**src/rtl/fetch_sequencer.sv**
```systemverilog
// fetch_sequencer: owns the architectural PC and sequences single-issue
// instruction fetch. It requests a word from imem, holds it for decode
// while next_pc_in is computed, then commits the next PC. It halts on an
// all-zero instruction, on a misaligned target and on a fetch timeout.
// It also counts retired instructions.
module fetch_sequencer #(
  parameter logic [31:0] RESET_VECTOR = 32'h0000_0000,
  parameter int          CNT_W        = 32,
  parameter int          MAX_WAIT     = 255
) (
  input  logic             clk,
  input  logic             reset,
  output logic             imem_req,
  output logic [31:0]      imem_addr,
  input  logic             imem_ready,
  input  logic [31:0]      imem_rdata,
  output logic [31:0]      pc,
  output logic [31:0]      instr,
  output logic             instr_valid,
  input  logic [31:0]      next_pc_in,
  input  logic             stall,
  input  logic             resume,
  output logic             halted,
  output logic [1:0]       fault,
  output logic [CNT_W-1:0] retired
);

  // Sequencer states
  localparam logic [1:0] S_FETCH = 2'd0;
  localparam logic [1:0] S_EXEC  = 2'd1;
  localparam logic [1:0] S_HALT  = 2'd2;

  // Fault codes
  localparam logic [1:0] F_NONE     = 2'b00;
  localparam logic [1:0] F_MISALIGN = 2'b01;
  localparam logic [1:0] F_TIMEOUT  = 2'b10;

  // The wait counter is 16 bits wide, because MAX_WAIT is at most 2^16-1.
  localparam logic [15:0] WAIT_LIMIT = 16'(MAX_WAIT);

  logic [1:0]       state_q,   state_d;
  logic [31:0]      pc_q,      pc_d;
  logic [31:0]      instr_q,   instr_d;
  logic             valid_q,   valid_d;
  logic             halted_q,  halted_d;
  logic [1:0]       fault_q,   fault_d;
  logic [CNT_W-1:0] retired_q, retired_d;
  logic [15:0]      wait_q,    wait_d;
  logic [15:0]      wait_inc;
  // boot_q is set during reset and for the first cycle after it. In that
  // cycle no request is issued, so the edge that samples reset also drops
  // imem_req, even if the sequencer was fetching when reset arrived.
  logic             boot_q;
  logic             fetching;

  assign fetching    = (state_q == S_FETCH) && !boot_q;
  assign imem_req    = fetching;
  assign imem_addr   = pc_q;
  assign pc          = pc_q;
  assign instr       = instr_q;
  assign instr_valid = valid_q;
  assign halted      = halted_q;
  assign fault       = fault_q;
  assign retired     = retired_q;

  assign wait_inc = wait_q + 16'd1;

  // Next-state logic for the FETCH / EXEC / HALT sequencing
  always_comb begin
    state_d   = state_q;
    pc_d      = pc_q;
    instr_d   = instr_q;
    valid_d   = valid_q;
    halted_d  = halted_q;
    fault_d   = fault_q;
    retired_d = retired_q;
    wait_d    = wait_q;

    case (state_q)
      S_FETCH: begin
        if (!boot_q) begin
          if (imem_ready) begin
            instr_d = imem_rdata;
            valid_d = 1'b1;
            wait_d  = 16'd0;
            state_d = S_EXEC;
          end else if (wait_inc == WAIT_LIMIT) begin
            // This is the MAX_WAIT-th cycle with no ready, so give up.
            // The PC is left pointing at the word that could not be fetched.
            fault_d  = F_TIMEOUT;
            halted_d = 1'b1;
            wait_d   = 16'd0;
            state_d  = S_HALT;
          end else begin
            wait_d = wait_inc;
          end
        end
      end

      S_EXEC: begin
        if (instr_q == 32'h0) begin
          // A zero word halts the core even when a stall is asserted.
          halted_d = 1'b1;
          valid_d  = 1'b0;
          state_d  = S_HALT;
        end else if (stall) begin
          // Hold everything. Decode keeps seeing the same pc and instr.
          state_d = S_EXEC;
        end else if (next_pc_in[1:0] != 2'b00) begin
          fault_d  = F_MISALIGN;
          halted_d = 1'b1;
          valid_d  = 1'b0;
          state_d  = S_HALT;
        end else begin
          pc_d      = next_pc_in;
          retired_d = retired_q + CNT_W'(1);
          valid_d   = 1'b0;
          state_d   = S_FETCH;
        end
      end

      S_HALT: begin
        if (resume) begin
          // Skip the word that caused the halt or fault.
          halted_d = 1'b0;
          fault_d  = F_NONE;
          pc_d     = pc_q + 32'd4;
          state_d  = S_FETCH;
        end
      end

      default: begin
        state_d  = S_FETCH;
        valid_d  = 1'b0;
        halted_d = 1'b0;
        wait_d   = 16'd0;
      end
    endcase
  end

  // State registers. A synchronous reset overrides every other input.
  always_ff @(posedge clk) begin
    boot_q <= reset;
    if (reset) begin
      state_q   <= S_FETCH;
      pc_q      <= RESET_VECTOR;
      instr_q   <= 32'h0;
      valid_q   <= 1'b0;
      halted_q  <= 1'b0;
      fault_q   <= F_NONE;
      retired_q <= '0;
      wait_q    <= 16'd0;
    end else begin
      state_q   <= state_d;
      pc_q      <= pc_d;
      instr_q   <= instr_d;
      valid_q   <= valid_d;
      halted_q  <= halted_d;
      fault_q   <= fault_d;
      retired_q <= retired_d;
      wait_q    <= wait_d;
    end
  end

endmodule

```
**config.mk**
```make
export PLATFORM = asap7
export DESIGN_NAME = fetch_sequencer
export DESIGN_NICKNAME = d
export VERILOG_FILES = /design/src/rtl/fetch_sequencer.sv
export SDC_FILE = /design/constraint.sdc
export NUM_CORES = 1
export LEC_CHECK = 0
export BUFFER_PORTS_ARGS = -buffer_cell BUFx2_ASAP7_75t_R
export CAP_MARGIN = 20
export CORE_MARGIN = 1
export CORE_UTILIZATION = 59
export CORNER = BC
export DETAILED_ROUTE_END_ITERATION = 8
export PLACE_DENSITY = 0.95
export REMOVE_ABC_BUFFERS = 1
export SLEW_MARGIN = 30
export SYNTH_ARGS = -nofsm -noshare
export SYNTH_HDL_FRONTEND = slang
export SYNTH_SLANG_ARGS = --single-unit
```
**constraint.sdc**
```tcl
# times in ps, capacitances in fF
create_clock -name clk -period 610 [get_ports clk]
set_clock_uncertainty 5 [all_clocks]
set_input_delay 122 -clock clk [delete_from_list [all_inputs] [get_ports clk]]
set_output_delay 122 -clock clk [all_outputs]
set_load 1 [all_outputs]
```
== After elaboration in Yosys (flattened, before gate mapping) ==
Index checks and enable logic that the tools add are counted.
Storage, ports and cells
  flip-flop bits (word level): 119
  input port bits: 69
  output and inout port bits: 133
Cells by class
  $add $sub $neg: 3
  equal/unequal tests: 15
  mux-type cells: 36
  bitwise operators: 6
  reduce and logical (&&, ||, !) cells: 16
Operators with widths (number)
  32-bit 2-to-1 mux: 4
  32-bit one-hot mux with 2 select lines: 1
  16-bit 2-to-1 mux: 3
  32-bit by 1-bit adder with 32-bit output (second input constant): 1
  32-bit by 3-bit adder with 32-bit output (second input constant): 1
  32-bit logical NOT: 1
  16-bit one-hot mux with 2 select lines: 1
  2-bit 2-to-1 mux: 12
  16-bit by 1-bit adder with 16-bit output (second input constant): 1
  16-bit by 8-bit == test with 1-bit output (second input constant): 1
  2-bit inequality test (second input constant): 8
  2-bit one-hot mux with 3 select lines: 2
  1-bit 2-to-1 mux: 11
  4-bit AND reduction: 2
  8-bit AND reduction: 1
  3-bit inequality test (second input constant): 2
  1-bit NOT: 6
  1-bit one-hot mux with 3 select lines: 2
  3-bit AND reduction: 2
  6-bit AND reduction: 1
  5-bit AND reduction: 1
  2-bit nonzero test: 2
  3-bit by 2-bit inequality test with 1-bit output (second input constant): 1
  3-bit nonzero test: 1
  8 further kinds: 8

== Depth between registers and ports, before layout ==
Gate-level depths: netlist of the first run.
  depth after elaboration: 6
  gate-level depth with buffers: 8
  depth with buffers taken out: 7

== Worst setup path before layout of the first run ==
No wires, ideal clock.
  path type: input port to flip-flop
  start: in next_pc_in[0]
  end: reg retired_q[7] (netlist: retired[7])
  library setup time: 10.1 ps
  data arrival time: 278.0 ps
  required time: 594.9 ps
  slack: 316.9 ps
  stages on the path: 5
  cells stage by stage: OR4x1 OR3x1 OR5x1 OR3x1 OA211x2
On the way
  word-level cells in the longest chain between the ends: 3
RTL lines
  from (decl): line 20  | input logic [31:0] next_pc_in,
  2-bit nonzero test: line 109  | end else if (next_pc_in[1:0] != 2'b00) begin
  1-bit NOT (no line)
  4-bit AND reduction (no line)
  to (signal assigned): line 160  | retired_q <= retired_d;
  to (decl): line 47  | logic [CNT_W-1:0] retired_q, retired_d;
No other way between the ends.
A chain may end at the register's enable or synchronous reset.

== Worst setup path in the final report of the first run ==
  start: reg state_q[0]
  end: out imem_req
On the way
  word-level cells in the longest chain between the ends: 2
RTL lines
  from (decl): line 41  | logic [1:0] state_q, state_d;
  from (signal assigned): line 154  | state_q <= state_d;
  2-bit logical NOT: line 56  | assign fetching = (state_q == S_FETCH) && !boot_q;
  1-bit logical AND: line 56
  to (decl): line 13  | output logic imem_req,
No other way between the ends.

==> results of run 1 <==
[layout by cell type (no fill, tap or decap), types with 2 or more instances in the layout]
cell	n
AND2x2	28
AND3x1	29
AND3x2	2
AND4x1	14
AO21x1	78
AO221x1	3
AO22x1	6
AO32x1	3
AOI211x1	2
AOI21x1	21
BUFx10	16
BUFx2	202
BUFx24	5
BUFx4f	3
DFFHQNx1	119
INVx1	127
INVx3	4
NAND2x1	38
NOR2x1	16
NOR3x1	3
OA211x2	48
OA21x2	24
OAI21x1	24
OAI22x1	8
OR2x2	17
OR3x1	58
OR4x1	32
OR5x1	7
XNOR2x1	2
XNOR2x2	17
XOR2x2	2
[metal layers]
metal | part of all wire | global-route usage
M2 | 0.35 | 0.245
M3 | 0.47 | 0.210
M4 | 0.14 | 0.0553
M5 | 0.043 | 0.0411
M6 | 0 | 0
M7 | 0 | 0
[state kept, by name, summed over array words and instances (netlist names)]
name,flops
state_q,2
instr,32
halted,1
retired,32
boot_q,1
imem_addr,32
instr_valid,1
fault,2
wait_q,16
[final timing paths]
path,start,cells past startpoint,end,slack [ps]
setup / recovery,state_q[0],2,imem_req,216
hold / removal,retired[8],1,retired[8],35
setup reg to reg,state_q[0],3,instr[14],262
hold reg to reg,retired[8],1,retired[8],35
[metrics by stage]
step                hold slack (ps)  cells  total power [mW]  utilization
floorplan                      32.3    739             0.434            -
global placement               33.8   1035             0.477        0.671
detailed placement             33.9   1035             0.478        0.671
CTS                            34.2   1067             0.897        0.712
global route                   34.7   1067             0.914        0.712
finish                         34.6   1067             0.895        0.712
[Yosys cell counts (21+ instances only)]
master and number:
AND2x2 28, AND3x1 29, AO21x1 78, AOI21x1 21
BUFx2 78, DFFHQNx1 119, INVx1 128, NAND2x1 39
OA211x2 48, OA21x2 24, OAI21x1 24, OR3x1 58
OR4x1 32
[cells by family (layout without fill, tap and decap cells)]
| kind of cell | Yosys count | in the layout |
|---|---|---|
| AOI/OAI and AO/OA | 223 | 223 |
| DFF | 119 | 119 |
| xor gates and xnor gates | 21 | 21 |
| and+or+nand+nor | 248 | 248 |
| buffers and inverters | 209 | 362 |
[where the power goes]
| group | total (mW) | internal [mW] | switching, mW |
|---|---|---|---|
| sequential | 0.328 | 0.316 | 0.0120 |
| clock | 0.425 | 0.293 | 0.132 |
| combinational | 0.143 | 0.0707 | 0.0720 |
[layout make-up]
type	instances	share of cell area
flip-flops and latches	119	0.301
well taps	94	0.0238
clock buffers	27	0.0540
inverters	128	0.0488
multi-input cells	492	0.441
clock inverters	5	0.00342
repair buffers	202	0.128
==> results.cfg, run 1 <==
[outcome]
status = finished clean

[detailed_routing]
route.detailed.drc = 0
finalWirelength_um = 2090
wl_m3_um = 980
antenna_left = 0
wl_per_cell_um = 1.96
drt_pass1_iterations = 4
wirelength_m2_um = 731
vias = 7854
first_iter_violations = 185
dr_wl_m4_um = 292
viasPerCell = 7.36

[clock_network]
post_cts.repair.setup_buffers = 0
cts_tree = built
clk_latency_ps = 62
cts_resized = 0
clock_sinks = 119
cts.clk_slew.worst_paths_ps = 11
ctsLongestPathBuffers = 2
cts_htree_levels = 4
root_buffer = BUFx4
numCtsBuffers = 17
cts_hold_buf = 0

[placed_design]
place.gp.congestion = 0.584
hpwlAfterDp_um = 1530
io_buffers = 201
placed_area_um2 = 109
post-place-ws_ps = 232

[final_layout]
seqCellArea_um2 = 34.7
num_antenna_cells = 0
multi_input_area_um2 = 50.7
finalNetCount = 1029
syn2layout_area_growth_pct = 18.7
fin_area_um2 = 115
drive_above_1_share = 0.393
fillers = 774

[sta]
final_max_slew_viol_count = 0
hold_viol = 0
rsz0062_at_grt = no
min_period_ps = 394
setup-tns-final_ps = 0
max_slew_margin = 0.385
setup_viol = 0
setup_ws_ps = 216
max_freq_ghz = 2.54
worst_pin_slew_ps = 197
fin_crit_sh = 0.646

[worst_setup_path]
critPathBufInv = 1
endpoint_kind = output pin
cp_slowest_cell = AND3x1
start_kind = register
path_max_fanout = 36
critical_path_class = reg -> out
crit_path_max_incr_delay_ps = 94
critPathRequiredTime_ps = 483
path_cells = AND3x1 -> BUFx2
cp.arrival_ps = 267
crit_family = simple AND/OR/NAND/NOR gates

[synth]
avgSynthCellArea_um2 = 0.118
synth-async-reset-ratio = 0
synth_cells = 820
syn_area_um2 = 97.0
ys_seq_elements = 119
synthAdderAreaFrac = 0
ys_seq_area_frac = 0.358
ys_top_cells_by_area = DFFHQNx1 (36%), AO21x1 (7.0%), BUFx2 (5.9%)
synth_cell_types = 38
synth_top_area_cell = DFFHQNx1
ys.flop_type = DFFHQNx1
synth_xor_area_frac = 0.0350
synthDominantCellAreaShare = 0.358
synth-compound-area-share = 0.251
yosys_warnings = 1
synth_comb_area_leader = compound AO/OA/AOI/OAI gates
synth_simple_gate_area_share = 0.236

[floorplanning]
start_util = 0.600
ios = 202
fp-row-count = 47
die_w_um = 14.8
core_area_um2 = 162
fp.dieH_um = 14.8
dieArea_um2 = 220

[power_and_ir_drop]
p_per_area_mw_per_mm2 = 7780
p_leak_nw = 74.3
ir_drop_mv = 2.89

[global_route]
grt_first_pass_wirelength_um = 3290
grt_max_degree = 61
track_usage = 0.112
overflow = 0
grt_pass1_vias = 7122

[hold_path]
hold_class = reg -> reg

[run]
maxCapViolCount = 0
No activity file was read; power rests on OpenSTA's default activity.
==> inputs of run 2 (changes only) <==
- CORE_UTILIZATION: 59 -> 49
- PLACE_DENSITY: 0.95 -> 0.86
- clock period: 610 -> 360 ps (I/O delays scaled with it)
==> run 2 against run 1 <==
Effect of this change: clock power grew 53%; highest routed layer unchanged; final area up 0.56%; core utilization is 11 points lower; global-route usage decreased by 1.4 points; critical path depth up 5; combinational power up 71%; setup slack worse by 170 ps.
==> results.cfg, run 2 (synthesized netlist as in run 1, its figures left out) <==
[clock_network]
cts_hold_buf = 0
clock_sinks = 119
root_buffer = BUFx4
numCtsBuffers = 17
cts_resized = 0
cts.clk_slew.worst_paths_ps = 14
clk_latency_ps = 64
cts_htree_levels = 4
cts_tree = built
post_cts.repair.setup_buffers = 0
ctsLongestPathBuffers = 2

[sta]
min_period_ps = 315
whs_ps = 21.6
rsz0062_at_grt = no
setup_viol = 0
worst_pin_slew_ps = 140
hold_viol = 0
fin_crit_sh = 0.875
max_slew_margin = 0.561
setup-tns-final_ps = 0
final_max_slew_viol_count = 0
setup_ws_ps = 44.9
max_freq_ghz = 3.17

[floorplanning]
start_util = 0.502
fp-row-count = 51
core_area_um2 = 193
ios = 202
dieArea_um2 = 258
fp.dieH_um = 16.1
die_w_um = 16.1

[detailed_routing]
finalWirelength_um = 2100
vias = 7841
wl_per_cell_um = 1.94
viasPerCell = 7.23
first_iter_violations = 326
drt_pass1_iterations = 4
antenna_left = 0
route.detailed.drc = 0

[worst_setup_path]
cp.arrival_ps = 368
start_kind = register
endpoint_kind = register
path_max_fanout = 12
critPathRequiredTime_ps = 413
rr_worst_depth = 7
critical_path_class = reg -> reg

[placed_design]
io_buffers = 201
place.gp.congestion = 0.561
post-place-ws_ps = 44.4
hpwlAfterDp_um = 1550

[power_and_ir_drop]
p_leak_nw = 74.6
ir_drop_mv = 5.01
power_mw = 1.45
p_per_area_mw_per_mm2 = 12500

[final_layout]
drive_above_1_share = 0.397
most-common-layout-cells = BUFx2 (201), INVx1 (127), DFFHQNx1 (119)
num_antenna_cells = 0
final_common_cell = BUFx2
fillers = 1021
finalNetCount = 1038
syn2layout_area_growth_pct = 19.4
final_util = 0.599

[global_route]
grt_first_pass_wirelength_um = 3400
grt_max_degree = 51
overflow = 0
track_usage = 0.0977
grt_pass1_vias = 7119

[outcome]
status = finished clean

[run]
maxCapViolCount = 0

[hold_path]
hold-path-cell-count = 2
hold_class = in -> reg
[run 2: cell count changes in the layout (fill, tap and decap cells not counted), moves of 2 or more]
cell,before,now
BUFx3,1,7
INVx3,4,2
BUFx6f,0,3
BUFx24,5,2
BUFx4f,3,0
INVx6,0,5
[run 2: layout make-up]
type / instances / area [um2] / area share
Clock buffer: 21 / 4.71 / 0.0407
Clock inverter: 11 / 1.40 / 0.0121
Inverter: 128 / 5.61 / 0.0485
Multi-Input combinational cell: 492 / 50.7 / 0.438
Sequential cell: 119 / 34.7 / 0.300
Tap cell: 102 / 2.97 / 0.0257
Timing Repair Buffer: 211 / 15.7 / 0.136
[run 2: layer usage]
metal,wire (um),up-vias,GRT usage
M2,789,4054,0.231
M4,336,86,0.0486
M7,0,-,0
M6,0,0,0
M1,-,3077,-
M5,71,0,0.0272
M3,905,624,0.175
[run 2: power by group]
part,switching (mW),total (mW),internal [mW]
combinational,0.122,0.244,0.122
sequential,0.0201,0.555,0.535
clock,0.253,0.652,0.399
total,0.395,1.45,1.06
[run 2: critical path, stage by stage, from the launching register on]
cell and delay [ps]:
DFFHQNx1 49, OR4x1 35, OR4x1 41, OR4x1 30, OR4x1 42, OR4x1 61, XNOR2x1 26, AND2x2 17
[run 2: metrics by stage]
stage	std cells	instance area [um2]
CTS	1084	116
global route	1084	116
detailed placement	1052	110
floorplan	739	91.0
finish	1084	116
global placement	1052	110
[run 2: worst paths after layout]
| check | startpoint | end | slack [ps] |
|---|---|---|---|
| worst min register to register | retired[8] | retired[8] | 34 |
| worst max-delay path | retired[0] | retired[19] | 45 |
| worst max register to register | retired[0] | retired[19] | 45 |
| worst min-delay path | imem_rdata[5] | instr[5] | 22 |
==> inputs of run 3 (changes only) <==
--- a/config.mk
+++ b/config.mk
@@ -8,3 +8,3 @@
 export BUFFER_PORTS_ARGS = -buffer_cell BUFx2_ASAP7_75t_R
-export CAP_MARGIN = 20
+export CAP_MARGIN = 25
 export CORE_MARGIN = 1
==> constraint.sdc (replaced) <==
# times in ps, capacitances in fF
create_clock -name clk -period 360 [get_ports clk]
set_clock_uncertainty 5 [all_clocks]
set_input_delay 90 -clock clk [delete_from_list [all_inputs] [get_ports clk]]
set_output_delay 90 -clock clk [all_outputs]
set_load 1 [all_outputs]
==> run 3 against run 2 <==
Effect of this change: non-clock buffer count is 1 higher; sequential share of layout area about the same; setup slack worse by 0.60 ps; maximum frequency shrank 0.19%; wire length hardly changed; first-iteration DRC count down 50%; via count shrank 1.1%; hold slack gained 14 ps; die area did not move; core utilization fell by 0.083 points; critical path type unchanged; critical endpoint unchanged; largest power group unchanged.
==> results.cfg, run 3 (synthesized netlist as in run 1, its figures left out) <==
[worst_setup_path]
crit_path_max_incr_delay_ps = 61
crit_top_cell = OR4x1
rr_worst_depth = 7
critical_path_class = reg -> reg
r2r_setup_slack_ps = 44
critPathRequiredTime_ps = 412
cp_slowest_cell = OR4x1
path_cells = OR4x1 -> OR4x1 -> OR4x1 -> OR4x1 -> OR4x1 -> XNOR2x1 -> AND2x2
cp.arrival_ps = 368
start_kind = register
path_max_fanout = 12
endpoint_kind = register

[power_and_ir_drop]
p_int_mw = 1.07
pwr-share-seq = 0.383
ir_drop_mv = 4.24
p_clk_frac = 0.449
p_per_area_mw_per_mm2 = 12500
pwr-share-comb = 0.168
power_switching_uw = 382
p_leak_nw = 74.7
power_switching_share = 0.264

[clock_network]
cts.clk_slew.worst_paths_ps = 12
cts_tree = built
root_buffer = BUFx4
clock_sinks = 119
clk_latency_ps = 62
cts_hold_buf = 0
numCtsBuffers = 17
ctsLongestPathBuffers = 2
cts_htree_levels = 4
post_cts.repair.setup_buffers = 0
cts_resized = 0

[final_layout]
finalNetCount = 1039
num_antenna_cells = 0
syn2layout_area_growth_pct = 19.2
drive_above_1_share = 0.398
fillers = 952
fin_cells = 1085
final_common_cell = BUFx2
most-common-layout-cells = BUFx2 (201), INVx1 (127), DFFHQNx1 (119)

[floorplanning]
die_w_um = 16.1
fp-row-count = 51
dieArea_um2 = 258
start_util = 0.502
ios = 202
fp.dieH_um = 16.1
core_area_um2 = 193

[global_route]
grt_pass1_vias = 7180
overflow = 0
grt_max_degree = 45
grt_first_pass_wirelength_um = 3370
track_usage = 0.0971

[detailed_routing]
wl_per_cell_um = 1.94
viasPerCell = 7.15
vias = 7758
finalWirelength_um = 2100
first_iter_violations = 164
antenna_left = 0
route.detailed.drc = 0
drt_pass1_iterations = 4

[hold_path]
hold_class = reg -> reg
hold-path-cell-count = 1

[sta]
max_freq_ghz = 3.17
hold_viol = 0
setup-tns-final_ps = 0
setup_viol = 0
fin_crit_sh = 0.877
final_max_slew_viol_count = 0
min_period_ps = 316
max_slew_margin = 0.577
rsz0062_at_grt = no
worst_pin_slew_ps = 135

[outcome]
status = finished clean

[placed_design]
place.gp.congestion = 0.572
hpwlAfterDp_um = 1560
placedCellCount = 1053
io_buffers = 201

[run]
maxCapViolCount = 0
[run 3: worst max-delay path: cells and delay by family (launching register included)]
| family | cells | cell delay [ps] |
|---|---|---|
| AND/OR/NAND/NOR | 6 | 226 |
| flip-flops | 1 | 50 |
| XOR/XNOR | 1 | 26 |
[run 3: final timing paths]
check             start          end
max          retired[0]  retired[19]
min          retired[8]   retired[8]
max reg2reg  retired[0]  retired[19]
min reg2reg  retired[8]   retired[8]
[run 3: stage by stage]
stage | power, mW | util | cell area [um2] | hold slack [ps] | setup WS [ps]
2_1_floorplan | 0.736 | - | 91.0 | 32.3 | 31.6
3_3_place_gp | 0.811 | 0.567 | 110 | 35.9 | 47.3
3_5_place_dp | 0.813 | 0.567 | 110 | 34.9 | 43.2
4_1_cts | 1.45 | 0.598 | 116 | 35.9 | 45.5
5_1_grt | 1.48 | 0.598 | 116 | 37.4 | 35.2
6_report | 1.45 | 0.598 | 116 | 36.0 | 44.3
[run 3: final cells by class]
class / instances / area (um2) / share of cell area
Multi-Input combinational cell: 492 / 50.7 / 0.438
Sequential cell: 119 / 34.7 / 0.300
Timing Repair Buffer: 212 / 15.7 / 0.136
Inverter: 128 / 5.61 / 0.0486
Clock buffer: 23 / 5.03 / 0.0435
Tap cell: 102 / 2.97 / 0.0257
Clock inverter: 9 / 0.889 / 0.00769
[run 3: power by group through the flow]
stage | logic (mW) | registers [mW] | clock network (mW)
final | 0.243 | 0.555 | 0.651
after detailed placement | 0.243 | 0.570 | 0
after global placement | 0.241 | 0.570 | 0
after global routing | 0.254 | 0.556 | 0.672
after floorplan | 0.169 | 0.567 | 0
after CTS | 0.244 | 0.555 | 0.655
[run 3: metal layers]
metal	wire, um	track usage	vias up
M1	-	-	3081
M2	791	0.222	4067
M3	926	0.177	532
M4	325	0.0559	78
M5	60	0.0241	0
M6	0	0	0
M7	0	0	-
